File: src/rtl/inst_mem_loader_pkg.sv
// Shared definitions for the instruction-memory loader and the instruction memory.
// The fault threshold lives here so the loader and the memory cannot drift apart.
package inst_mem_loader_pkg;

    typedef enum logic [1:0] {
        IDLE = 2'd0,
        LOAD = 2'd1,
        DONE = 2'd2,
        ERR  = 2'd3
    } load_state_t;

    localparam logic [63:0] IMEM_FAULT_ADDR = 64'd1000;

endpackage

File: src/rtl/inst_mem_loader.sv
// Boot/refill engine: streams 32-bit words from a valid/ready source into the
// L1 instruction memory write port, stalling the core until the image is complete.
module inst_mem_loader
    import inst_mem_loader_pkg::*;
#(
    parameter logic [63:0] BASE_ADDR  = 64'd0,
    parameter logic [63:0] ADDR_LIMIT = IMEM_FAULT_ADDR,
    parameter int          CNT_W      = 8
) (
    input  logic             clk,
    input  logic             rstn,
    input  logic             start,
    input  logic [CNT_W-1:0] word_count,
    input  logic [31:0]      s_data,
    input  logic             s_valid,
    output logic             s_ready,
    output logic [63:0]      mem_addr,
    output logic [31:0]      mem_wdata,
    output logic             mem_we,
    output logic             mem_pcwrite,
    output logic             core_stall,
    output logic             busy,
    output logic             done,
    output logic             load_err,
    output logic [CNT_W-1:0] words_loaded
);

    load_state_t      state;
    load_state_t      state_next;
    logic [63:0]      addr_q;
    logic [CNT_W-1:0] count_q;
    logic [CNT_W-1:0] target_q;
    logic             xfer;
    logic             start_ok;
    logic             in_limit;
    logic             last_word;

    assign xfer      = s_valid && s_ready;
    assign start_ok  = start && (state != LOAD);
    // Limit is checked on the address the word would be written to, before incrementing.
    assign in_limit  = addr_q < ADDR_LIMIT;
    assign last_word = (count_q + CNT_W'(1)) == target_q;

    always_ff @(posedge clk or negedge rstn) begin
        if (!rstn) begin
            state <= IDLE;
        end else begin
            state <= state_next;
        end
    end

    always_comb begin
        state_next = state;
        case (state)
            LOAD: begin
                if (xfer) begin
                    if (!in_limit) begin
                        state_next = ERR;
                    end else if (last_word) begin
                        state_next = DONE;
                    end
                end
            end
            default: begin
                if (start) begin
                    state_next = (word_count == '0) ? DONE : LOAD;
                end
            end
        endcase
    end

    always_comb begin
        s_ready    = 1'b0;
        busy       = 1'b0;
        done       = 1'b0;
        load_err   = 1'b0;
        core_stall = 1'b1;
        case (state)
            LOAD: begin
                s_ready = 1'b1;
                busy    = 1'b1;
            end
            DONE: begin
                done       = 1'b1;
                core_stall = 1'b0;
            end
            ERR: begin
                load_err = 1'b1;
            end
            default: begin
            end
        endcase
    end

    // Write port is registered: each accepted in-range word produces a one-cycle
    // write pulse on the following cycle, while address/data hold between pulses.
    always_ff @(posedge clk or negedge rstn) begin
        if (!rstn) begin
            addr_q      <= BASE_ADDR;
            count_q     <= '0;
            target_q    <= '0;
            mem_we      <= 1'b0;
            mem_pcwrite <= 1'b0;
            mem_addr    <= '0;
            mem_wdata   <= '0;
        end else begin
            mem_we      <= 1'b0;
            mem_pcwrite <= 1'b0;
            if (start_ok) begin
                target_q <= word_count;
                addr_q   <= BASE_ADDR;
                count_q  <= '0;
            end else if (xfer && in_limit) begin
                mem_we      <= 1'b1;
                mem_pcwrite <= 1'b1;
                mem_addr    <= addr_q;
                mem_wdata   <= s_data;
                addr_q      <= addr_q + 64'd4;
                count_q     <= count_q + CNT_W'(1);
            end
        end
    end

    assign words_loaded = count_q;

endmodule

File: config.mk
export PLATFORM = asap7
export DESIGN_NAME = inst_mem_loader
export DESIGN_NICKNAME = d
export VERILOG_FILES = /design/src/rtl/inst_mem_loader_pkg.sv /design/src/rtl/inst_mem_loader.sv
export SDC_FILE = /design/constraint.sdc
export NUM_CORES = 1
export LEC_CHECK = 0
export BUFFER_PORTS_ARGS = -buffer_cell BUFx4_ASAP7_75t_R
export CAP_MARGIN = 40
export CORE_UTILIZATION = 50
export CORNER = BC
export DETAILED_ROUTE_END_ITERATION = 10
export GPL_TIMING_DRIVEN = 0
export PLACE_DENSITY = 0.74
export SYNTH_ARGS = -nofsm -noshare
export SYNTH_HDL_FRONTEND = slang
export SYNTH_SLANG_ARGS = --single-unit
File: constraint.sdc
# times in ps, capacitances in fF
create_clock -name clk -period 360 [get_ports clk]
set_clock_uncertainty 20 [all_clocks]
set_input_delay 54 -clock clk [delete_from_list [all_inputs] [get_ports clk]]
set_output_delay 54 -clock clk [all_outputs]
set_load 0.5 [all_outputs]
## Word-level counts from Yosys, hierarchy flattened

Cells that the tools add are included.

- ROM bits: 0
- Bits in latches: 0
- Memories: 0
- Logic and storage cells: 42
- Output and inout port bits: 111
- Bits in registers: 179
- Bits in writable memories: 0
- Bits of input ports: 44

- $lt $le $gt $ge: 1
- Reduce and logical (&&, ||, !) cells: 8
- Multiply operators: 0
- Shift operators: 0
- Equal/unequal tests: 7
- Add/sub/neg operators: 2
- Div/mod/pow operators: 0
- Bitwise logic cells: 1
- Muxes and demuxes: 16

Operators by type and width:

| cell | number |
|---|---|
| $mux W64 | 2 |
| $add A64 B3 Y64 const B | 1 |
| $lt A64 B10 Y1 const B | 1 |
| $mux W8 | 2 |
| $mux W2 | 6 |
| $add A8 B1 Y8 const B | 1 |
| $eq A8 B8 Y1 | 1 |
| $logic_not A8 Y1 | 1 |
| $mux W1 | 6 |
| $eq A2 B2 Y1 const B | 2 |
| $reduce_bool A2 Y1 | 2 |
| $logic_and A1 B1 Y1 | 3 |
| $ne A3 B3 Y1 const B | 1 |
| $reduce_and A3 Y1 | 1 |
| $eq A2 B1 Y1 const B | 1 |
| $ne A2 B1 Y1 const B | 1 |
| $ne A2 B2 Y1 const B | 1 |
| $reduce_and A2 Y1 | 1 |
| $not A1 Y1 | 1 |

## Depth between registers and ports, before layout

Gate-level depths: netlist of the first run.

- Word-level depth: 6
- Depth in mapped cells: 9
- Depth with buffers taken out: 7

## Worst setup path after synthesis of the first run

OpenSTA, ideal clock, no wires.

- Kind: flip-flop to flip-flop
- Start point: register count_q[4] (netlist: words_loaded[4])
- End point: register state[0]
- Stages on the path, launching flop included: 10
- Required time: 334.1 ps
- Arrival: 245.2 ps
- Path slack: 88.9 ps
- Buffers on the path: 2
- Clock period less this slack: 271.1 ps
- Library setup time: 5.9 ps
- Cell sequence: DFFASRHQNx1 -> BUFx6f -> OR5x1 -> BUFx3 -> OA21x2 -> OR4x1 -> OA21x2 -> OR5x1 -> AO21x1 -> AO222x2

- Longest elaborated chain between the ends: 4

Ends and longest elaborated chain:

| element | line | source |
|---|---|---|
| from (decl) | inst_mem_loader.sv:31 | `logic [CNT_W-1:0] count_q;` |
| from (signal assigned) | inst_mem_loader.sv:119 | `count_q <= count_q + CNT_W'(1);` |
| $add A8 B1 Y8 | inst_mem_loader.sv:42 | `assign last_word = (count_q + CNT_W'(1)) == target_q;` |
| $eq A8 B8 Y1 | inst_mem_loader.sv:42 |  |
| $ne A3 B3 Y1 (no source line) | n/a |  |
| $reduce_and A3 Y1 (no source line) | n/a |  |
| to (signal assigned) | inst_mem_loader.sv:48 | `state <= state_next;` |
| to (decl) | inst_mem_loader.sv:28 | `load_state_t state;` |

Every way passes these cells.
A chain may end at the register's enable or synchronous reset.

## Final worst setup path of the first run

- Start point: register addr_q[55]
- End point: register mem_wdata[14]

- Longest elaborated chain between the ends: 3

Ends and longest elaborated chain:

| element | line | source |
|---|---|---|
| from (decl) | inst_mem_loader.sv:30 | `logic [63:0] addr_q;` |
| from (signal assigned) | inst_mem_loader.sv:118 | `addr_q <= addr_q + 64'd4;` |
| $lt A64 B10 Y1 | inst_mem_loader.sv:41 | `assign in_limit = addr_q < ADDR_LIMIT;` |
| $logic_and A1 B1 Y1 | inst_mem_loader.sv:113 | `end else if (xfer && in_limit) begin` |
| $reduce_and A2 Y1 (no source line) | n/a |  |
| to (signal assigned) | inst_mem_loader.sv:117 | `mem_wdata <= s_data;` |
| to (decl) | inst_mem_loader.sv:18 | `output logic [31:0] mem_wdata,` |

Every way passes these cells.

==> metrics.md, run 1 <==
| Metric | Value |
|---|---|
| CTS sink count | `175` |
| Avg Inst Size Synth | `around 0.16 µm²` |
| WS Path Type | `reg -> reg` |
| ANT cells | `0` |
| WL final | `a little over 2000 µm` |
| Total CTS buffers | `17` |
| GR Overflow Total | `0` |
| Utilization after layout | `about 70%` |
| Post-CTS Setup Bufs | `0` |
| Clock power frac | `28.9%` |
| Antenna-violating nets left | `0` |
| Max-slew violations | `0` |
| Multi-input logic area | `~32 µm²` |
| Clock Path Buffers | `2` |
| Sw Pwr | `between 700 and 800 µW` |
| CP Max Fanout | `10` |
| Post-DP HPWL | `1469 µm` |
| Max-slew headroom | `between 50% and 60%` |
| Die H | `16.52 µm` |
| Routed len/inst | `about 1.7 µm` |
| Fin. Hold Viols | `0` |
| Die area | `roughly 270 µm²` |
| Syn-to-layout area delta | `35.81%` |
| #FFs+latches synth | `~180` |
| Seq/Total Area, Yosys | `62.89%` |
| Layout cell share with drive strength beyond 1 | `38.41%` |
| Die Span X | `16.52 µm` |
| Status | `complete, no violations` |
| Comb power frac | `roughly 38%` |
| Final Critical Period | `291.1 ps` |
| Finish-stage setup viols | `0` |
| CP Launch Type | `flip-flop` |
| Design Power | `roughly 2.2 mW` |
| I/O Buffers | `~150` |
| Worst Path Required | `389 ps` |
| Arrival @ worst endpoint | `320 ps` |
| Peak supply drop | `5183 µV` |
| LEAKAGE | `68.70 nW` |
| Synth async-reset ratio | `100.0%` |
| Post-route insts no fill | `1197` |
| Placed cells | `between 1000 and 1500` |
| Global-route wire length before repair | `3181 µm` |
| Setup TNS | `0 ps` |
| Most frequent cells in the layout | `DFFASRHQNx1 (175), TIEHIx1 (175), BUFx4 (153)` |
| Sequential Area | `66.34 µm²` |
| Maxcap violations | `0` |
| Residual DRC | `0` |
| Net count, final | `1122` |
| Gate Count Post-Synth | `~660` |
| Root buffer cell | `BUFx4` |
| # IOs | `~160` |
| Worst setup EP type | `flip-flop` |
| Initial Utilization | `about 51%` |
| Resize count post-CTS | `0` |
| Internal Pwr Total | `~1.5 mW` |
| First-pass detailed-route iteration total | `4` |
| H-tree Lvls | `4` |
| Pin count of the biggest net entering global routing | `between 70 and 80` |
| Initial drt markers | `roughly 160` |
| RSZ-0062 raised after global routing | `false` |
| Primary FF master, synth | `DFFASRHQNx1` |
| Sw Share | `32.88%` |
| Synthesized area | `105.5 µm²` |
| Power Dens Cells | `between 15000 and 20000 nW/µm²` |
| Final worst path period share | `between 80% and 90%` |
| Synth unique cells | `29` |
| Slew at the pin closest to its max-slew limit | `~140 ps` |
| Yosys warnings | `1` |
| Tightest Hold Check Type | `in -> reg` |
| Clock tree from TritonCTS | `done` |
| Worst-path clk slew | `roughly 14 ps` |
| CORE AREA | `approximately 210 µm²` |
| # fillers | `~1000` |
| Vias in the first global route | `between 6000 and 7000` |
| Gpl congestion | `approximately 0.53` |
| F_max | `approximately 3400 MHz` |
| Latest clock arrival within the worst-skew pair | `between 60 and 70 ps` |
| DR vias/cell | `between 5 and 6` |
| GR Util All Layers | `9.175%` |
| Row count | `53` |
| Via Count | `~7000` |
| Flop pwr share | `between 30 and 40%` |
==> path summary, 6_finish.rpt <==
kind / slack, ps / end / cells past startpoint / start
max reg2reg: 69 / mem_wdata[14] / 8 / addr_q[55]
min: 2 / target_q[6] / 3 / start
min reg2reg: 21 / addr_q[11] / 1 / addr_q[11]
min in group asynchronous: 5 / mem_wdata[21] / 4 / rstn
max: 69 / mem_wdata[14] / 8 / addr_q[55]
max in group asynchronous: 230 / addr_q[49] / 5 / rstn
==> kinds of logic after synthesis <==
family          share of synthesized area (%)
compound gates                          6.178
buf+inv                                 7.160
simple gates                            22.02
xor+xnor                                1.672
other cells                           0.08293
flops                                   62.89
==> state kept, by name, indices dropped and copies added (netlist names) <==
signal,flops
mem_pcwrite,1
target_q,8
state,2
addr_q,62
words_loaded,8
mem_wdata,32
mem_addr,62
==> power groups by stage <==
stage / Combinational [mW] / Sequential [mW] / Clock (mW)
floorplan: 0.535 / 0.733 / 0
global placement: 0.797 / 0.740 / 0
detailed placement: 0.807 / 0.741 / 0
CTS: 0.823 / 0.729 / 0.638
global route: 0.867 / 0.735 / 0.660
finish: 0.829 / 0.729 / 0.632
==> stage by stage <==
stage          hold WS (ps)  cell area (µm²)  setup WS, ps
5_1_grt             0.03422            143.3         60.13
2_1_floorplan         17.10            113.1         88.86
6_report              1.869            143.3         68.88
3_3_place_gp          19.54            131.7         77.44
4_1_cts             0.03383            141.6         71.71
3_5_place_dp          20.17            132.4         76.17
==> layout make-up <==
| type | instances | share of cell area, % |
|---|---|---|
| inverter | 114 | 3.481 |
| buffer | 33 | 1.791 |
| tie | 177 | 5.404 |
| tap | 106 | 2.158 |
| clock buffer | 23 | 3.023 |
| clock inverter | 9 | 0.7531 |
| timing repair buffer | 229 | 15.09 |
| sequential | 175 | 46.31 |
| multi-input combinational | 331 | 21.99 |
==> routing by layer <==
metal	share of wire [%]	wire, µm	track usage, %
M4	8.6	175	2.902
M2	35	719	21.01
M6	0	0	0
M7	0	0	0
M3	52	1059	18.68
M5	4.0	82	2.614
==> Yosys cell counts, drive strengths merged, types with 4 or more instances <==
library cell  count  area (µm²)
OR5               4      0.4666
XNOR2             8       1.283
AO21             44       3.849
OA21             14       1.429
BUF              33       2.566
OR3               9      0.7873
DFFASRHQN       175       66.34
AND2             94       8.223
AND3             14       1.225
AND5             11       1.283
OAI21             6      0.6998
OR4               9      0.9185
NAND2            22       1.925
AND4             21       2.158
NOR2             61       5.336
INV             114       4.986
==> critical path: stages (launching register included) <==
cell and delay (ps):
DFFASRHQNx1 48, AND4x1 26, AND5x1 31, AND4x1 25, AND4x1 32, NAND2x1 20, INVx1 24, BUFx2 29
AO21x1 18
==> repair_timing <==
item,in CTS,in global routing
setup endpoints to repair,0,0
hold endpoints to repair,72,23
hold buffers,52,23
(Power assumes the default switching activity.)
==> run 2: changes to the inputs <==
clock period = 280 ps   (was 360 ps; I/O delays follow)
==> run 2 against run 1 <==
  * Cell count rose by 5.0%
  * Largest power group unchanged
  * Cell area rose by 3.5%
  * Sequential power rose by 28%
  * Combinational power rose by 35%
  * Via count rose by 4.7%
  * Maximum frequency rose by 5.3%
  * Non-clock buffer count rose by 60
==> metrics.md, run 2 (same netlist as run 1, synthesis figures left out) <==
| Metric | Value |
|---|---|
| Total CTS buffers | `17` |
| Initial Utilization | `about 51%` |
| CP Max Fanout | `10` |
| GR Util All Layers | `about a tenth` |
| Max-slew violations | `0` |
| CP Launch Type | `flip-flop` |
| LEAKAGE | `73.68 nW` |
| WL M3 | `about 1100 µm` |
| Layout cell share with drive strength beyond 1 | `42.05%` |
| Worst-path clk slew | `14 ps` |
| I/O Buffers | `~150` |
| Clock tree from TritonCTS | `done` |
| Worst Path Required | `307 ps` |
| Power Dens Cells | `approximately 19000 nW/µm²` |
| Residual DRC | `0` |
| Row count | `53` |
| M4 wire length | `188 µm` |
| Place WS | `-3.835 ps` |
| Dpl cell area | `132.4 µm²` |
| Status | `complete, no violations` |
| ANT cells | `0` |
| Vias in the first global route | `between 6000 and 7000` |
| Largest regs | `addr_q (62), mem_addr (62), mem_wdata (32)` |
| CORE AREA | `approximately 210 µm²` |
| Final worst path period share | `between 90% and 100%` |
| Fin area | `148.3 µm²` |
| Pin count of the biggest net entering global routing | `slightly below 80` |
| Die area | `about 270 µm²` |
| Fin. Hold Viols | `0` |
| Most frequent cells in the layout | `DFFASRHQNx1 (175), TIEHIx1 (175), BUFx4 (153)` |
| Final Critical Period | `around 280 ps` |
| Syn-to-layout area delta | `40.57%` |
| Latest clock arrival within the worst-skew pair | `~64 ps` |
| Net count, final | `1182` |
| Die Span X | `16.52 µm` |
| Final setup margin | `about 3.6 ps` |
| Routed len/inst | `1.709 µm` |
| DRT M2 WL | `746 µm` |
| Antenna-violating nets left | `0` |
| Max-slew headroom | `between 50 and 60%` |
| Slew at the pin closest to its max-slew limit | `135.6 ps` |
| WL final | `2148 µm` |
| Global-route wire length before repair | `3294 µm` |
| GR Overflow Total | `0` |
| Via Count | `approximately 7500` |
| Clock Path Buffers | `2` |
| Arrival @ worst endpoint | `slightly above 300 ps` |
| First-pass detailed-route iteration total | `4` |
| F_max | `3618 MHz` |
| Gpl congestion | `~0.53` |
| Die H | `16.52 µm` |
| Root buffer cell | `BUFx4` |
| DR vias/cell | `about 6` |
| # IOs | `between 150 and 200` |
| Peak supply drop | `approximately 6700 µV` |
| Fin Hold WS | `a little over 0.5 ps` |
| CTS sink count | `~180` |
| Maxcap violations | `0` |
| WS Path Type | `reg -> reg` |
| Finish-stage setup viols | `0` |
| Worst setup EP type | `flip-flop` |
| Initial drt markers | `between 150 and 200` |
| H-tree Lvls | `4` |
| Post-DP HPWL | `around 1500 µm` |
| Tightest Hold Check Type | `in -> reg` |
## run 2: changes by cell type in the layout (fill, tap and decap cells not counted)
cell     change
NAND2x1      -2
INVx1        -1
AND4x2       +1
NAND3x2      +1
BUFx3       +20
NAND3x1      -1
AND4x1       -1
NAND2x2      +2
INVx2        +1
BUFx6f       +1
BUFx2       +39
## run 2: layout make-up
type                            count  area [µm²]
Buffer                             33       2.683
Clock buffer                       23       4.330
Clock inverter                      9       1.079
Fill cell                         964       58.82
Inverter                          114       5.001
Multi-Input combinational cell    331       31.77
Sequential cell                   175       66.34
Tap cell                          106       3.091
Tie cell                          177       7.742
Timing Repair Buffer              289       26.24
## run 2: critical path, stage by stage, from the launching register on
cell and delay (ps):
DFFASRHQNx1 49, AND4x1 24, AND5x1 31, AND4x1 32
NAND3x2 14, BUFx6f 20, OR4x1 34, OR3x1 25
OAI21x1 6
## run 2: per-stage QoR
step / cells / TNS [ps] / util, % / power, mW
3_3_place_gp: 1088 / -45.17 / 63.62 / 1.976
6_report: 1257 / 0 / 71.60 / 2.868
4_1_cts: 1220 / -2.753 / 70.05 / 2.841
2_1_floorplan: 830 / 0 / - / 1.631
5_1_grt: 1257 / -0.7151 / 71.60 / 2.960
3_5_place_dp: 1090 / -93.88 / 63.93 / 1.990
## run 2: routing by layer
metal | share of wire, % | up-vias | track usage, %
M1 | - | 2820 | -
M2 | 35 | 4115 | 21.56
M3 | 52 | 452 | 19.58
M4 | 8.8 | 124 | 2.902
M5 | 4.7 | 0 | 2.659
M6 | 0 | 0 | 0
M7 | 0 | - | 0
## run 2: repair_timing
item / in CTS / in global routing
setup buffers: 2 / 15
hold buffers: 96 / 22
hold endpoints to repair: 73 / 22
endpoints found under the setup margin: 36 / 35
pin swaps: 1 / 1
gates resized for setup: 4 / 6
## run 2: path summary, 6_finish.rpt
| kind | start | endpoint | slack (ps) | cells after the start |
|---|---|---|---|---|
| setup / recovery | addr_q[50] | addr_q[9] | 4 | 8 |
| hold / removal | start | target_q[6] | 0.5 | 4 |
| setup reg to reg | addr_q[50] | addr_q[9] | 4 | 8 |
| hold reg to reg | addr_q[11] | addr_q[11] | 21 | 1 |
| max in group asynchronous | rstn | addr_q[49] | 146 | 6 |
| min in group asynchronous | rstn | mem_wdata[21] | 5 | 5 |
## run 2: report_power, final
group          switching, mW  total, mW  leakage (nW)  internal [mW]
registers             0.0796      0.934          18.2          0.855
clock network          0.364      0.813          4.73          0.448
logic                  0.503       1.12          50.8          0.618
==> run 3: changes to the inputs <==
CTS_BUF_LIST = BUFx8_ASAP7_75t_R   (was unset)
CTS_CLUSTER_DIAMETER = 40   (was unset)
==> run 3 against run 2 <==
  * Register-to-register slack worse by 2 ps
  * Clock power is 16% lower
  * Sequential share of layout area is 1.9 points higher
  * Routed wire length is 7.0% lower
  * Maximum frequency is 0.60% lower
  * Clock-buffer cell count is 4 lower
  * Core utilization is 2.9 points lower
  * Die area stayed put
==> metrics.md, run 3 (same netlist as run 1, synthesis figures left out) <==
| Metric | Value |
|---|---|
| Status | `complete, no violations` |
| CP Launch Type | `flip-flop` |
| Dpl cell area | `between 100 and 150 µm²` |
| Internal Pwr Total | `approximately 1.8 mW` |
| Critical path's largest stage delay | `between 40 and 50 ps` |
| GR Util All Layers | `under 10%` |
| Final worst path period share | `around 99%` |
| Latest clock arrival within the worst-skew pair | `between 40 and 50 ps` |
| M4 wire length | `between 150 and 200 µm` |
| Max-slew violations | `0` |
| Max-slew headroom | `between 40% and 50%` |
| # fillers | `1052` |
| H-tree Lvls | `4` |
| Final setup margin | `1.899 ps` |
| Top cell family by delay on the critical path | `simple AND/OR/NAND/NOR gates` |
| Die area | `between 200 and 300 µm²` |
| ANT cells | `0` |
| Most numerous cell on the critical path | `AND4x1` |
| LEAKAGE | `69.46 nW` |
| Via Count | `7050` |
| Routed len/inst | `~1.7 µm` |
| CP Cell Sequence | `AND4x1, AND5x1, AND4x1, NAND3x1, BUFx6f, OR4x1, OR3x1, OAI21x1` |
| Multi-input logic area | `approximately 32 µm²` |
| DR vias/cell | `approximately 5.9` |
| Layout cell share with drive strength beyond 1 | `37.89%` |
| Flop pwr share | `about a third` |
| Die Span X | `roughly 17 µm` |
| # IOs | `between 150 and 200` |
| Total CTS buffers | `17` |
| Clock Path Buffers | `2` |
| Largest regs | `addr_q (62), mem_addr (62), mem_wdata (32)` |
| Net count, final | `1113` |
| Antenna-violating nets left | `0` |
| Initial Utilization | `roughly 51%` |
| Worst setup EP type | `flip-flop` |
| WL final | `about 2000 µm` |
| Initial drt markers | `between 100 and 150` |
| Worst-path clk slew | `~16 ps` |
| CTS sink count | `approximately 180` |
| Sequential Area | `approximately 66 µm²` |
| F_max | `between 3000 and 4000 MHz` |
| GR Overflow Total | `0` |
| Gpl congestion | `approximately 0.53` |
| Syn-to-layout area delta | `34.87%` |
| First-pass detailed-route iteration total | `4` |
| Pin count of the biggest net entering global routing | `77` |
| Sw Share | `about 34%` |
| Finish-stage setup viols | `0` |
| Clock tree from TritonCTS | `done` |
| Root buffer cell | `BUFx8` |
| DRT M2 WL | `710 µm` |
| Die H | `16.52 µm` |
| Crit path buf inv count | `1` |
| WS Path Type | `reg -> reg` |
| I/O Buffers | `152` |
| Arrival @ worst endpoint | `between 200 and 300 ps` |
| CORE AREA | `between 200 and 250 µm²` |
| Vias in the first global route | `about 6500` |
| Row count | `between 50 and 60` |
| Slowest cell on crit path | `DFFASRHQNx1` |
| Power Dens Cells | `approximately 19000 nW/µm²` |
| Residual DRC | `0` |
| Worst Path Required | `approximately 290 ps` |
| Global-route wire length before repair | `approximately 3100 µm` |
| WL M3 | `approximately 1000 µm` |
| Slew at the pin closest to its max-slew limit | `165.8 ps` |
| Peak supply drop | `between 6000 and 7000 µV` |
| Fin area | `between 100 and 150 µm²` |
| Place WS | `-3.835 ps` |
| Post-DP HPWL | `about 1500 µm` |
| CP Max Fanout | `10` |
| Post-route insts no fill | `approximately 1200` |
| Clock power frac | `about a quarter` |
| Fin. Hold Viols | `0` |
| Most frequent cells in the layout | `DFFASRHQNx1 (175), TIEHIx1 (175), BUFx4 (152)` |
| Placed cells | `between 1000 and 1500` |
| Sw Pwr | `roughly 910 µW` |
| Tightest Hold Check Type | `in -> reg` |
| Comb power frac | `~40%` |
| Final Critical Period | `about 280 ps` |
| Maxcap violations | `0` |
==> run 3: cell types whose count changed in the layout (fill, tap and decap cells not counted) <==
cell,change
BUFx4,-1
BUFx12,-2
NAND3x1,+1
BUFx10,-16
NAND2x1,+1
NAND3x2,-1
INVx1,+2
AND4x2,-1
NAND2x2,-1
BUFx2,-73
BUFx8,+17
AND4x1,+1
BUFx3,+2
INVx2,+2
==> run 3: metal layers <==
metal / vias to the layer above / part of all wire (%) / track usage [%]
M1: 2683 / - / -
M2: 3828 / 36 / 20.91
M3: 411 / 51 / 18.19
M4: 128 / 8.8 / 2.697
M5: 0 / 4.6 / 2.811
M6: 0 / 0 / 0
M7: - / 0 / 0
==> run 3: tightest hold or removal path: cells and delay by family <==
family | cells | cell delay (ps)
AO/OA/AOI/OAI | 1 | 12
AND/OR/NAND/NOR | 1 | 12
buffers and inverters | 1 | 16
==> run 3: final cells by class <==
type / instances / share of cell area [%]
Buffer: 33 / 1.886
Clock buffer: 19 / 2.337
Clock inverter: 13 / 0.9018
Inverter: 114 / 3.515
Multi-Input combinational cell: 331 / 22.19
Sequential cell: 175 / 46.63
Tap cell: 106 / 2.173
Tie cell: 177 / 5.442
Timing Repair Buffer: 220 / 14.93
==> run 3: timing repair <==
item	CTS	global route
hold endpoints to repair	69	7
pin swaps	1	2
hold buffers	40	7
endpoints found under the setup margin	36	34
setup buffers	2	17
resized for setup	4	3
==> run 3: per-stage QoR <==
stage / setup TNS (ps) / utilization, % / hold slack [ps] / total power, mW
after floorplan: 0 / - / 5.097 / 1.631
after global placement: -45.17 / 63.62 / 19.54 / 1.976
after detailed placement: -93.88 / 63.93 / 20.17 / 1.990
after CTS: 0 / 67.69 / 0.9013 / 2.689
after global routing: -1.373 / 68.70 / 0.0007702 / 2.788
final: 0 / 68.70 / 1.840 / 2.696
==> run 3: power groups by stage <==
stage               Clock (mW)  Sequential (mW)  Combinational (mW)
CTS                      0.690            0.933                1.07
finish                   0.683            0.931                1.08
global route             0.717            0.938                1.13
global placement             0            0.952                1.02
detailed placement           0            0.952                1.04
floorplan                    0            0.942               0.688
==> run 3: worst paths after layout <==
kind                          startpoint  depth (start not counted)  slack, ps            end
min in group asynchronous           rstn                          4          8  mem_wdata[21]
max reg2reg                   addr_q[43]                          8          2      addr_q[9]
max in group asynchronous           rstn                          5        139     addr_q[32]
max                           addr_q[43]                          8          2      addr_q[9]
min                        word_count[6]                          3          2    target_q[6]
min reg2reg                   addr_q[11]                          1         21     addr_q[11]
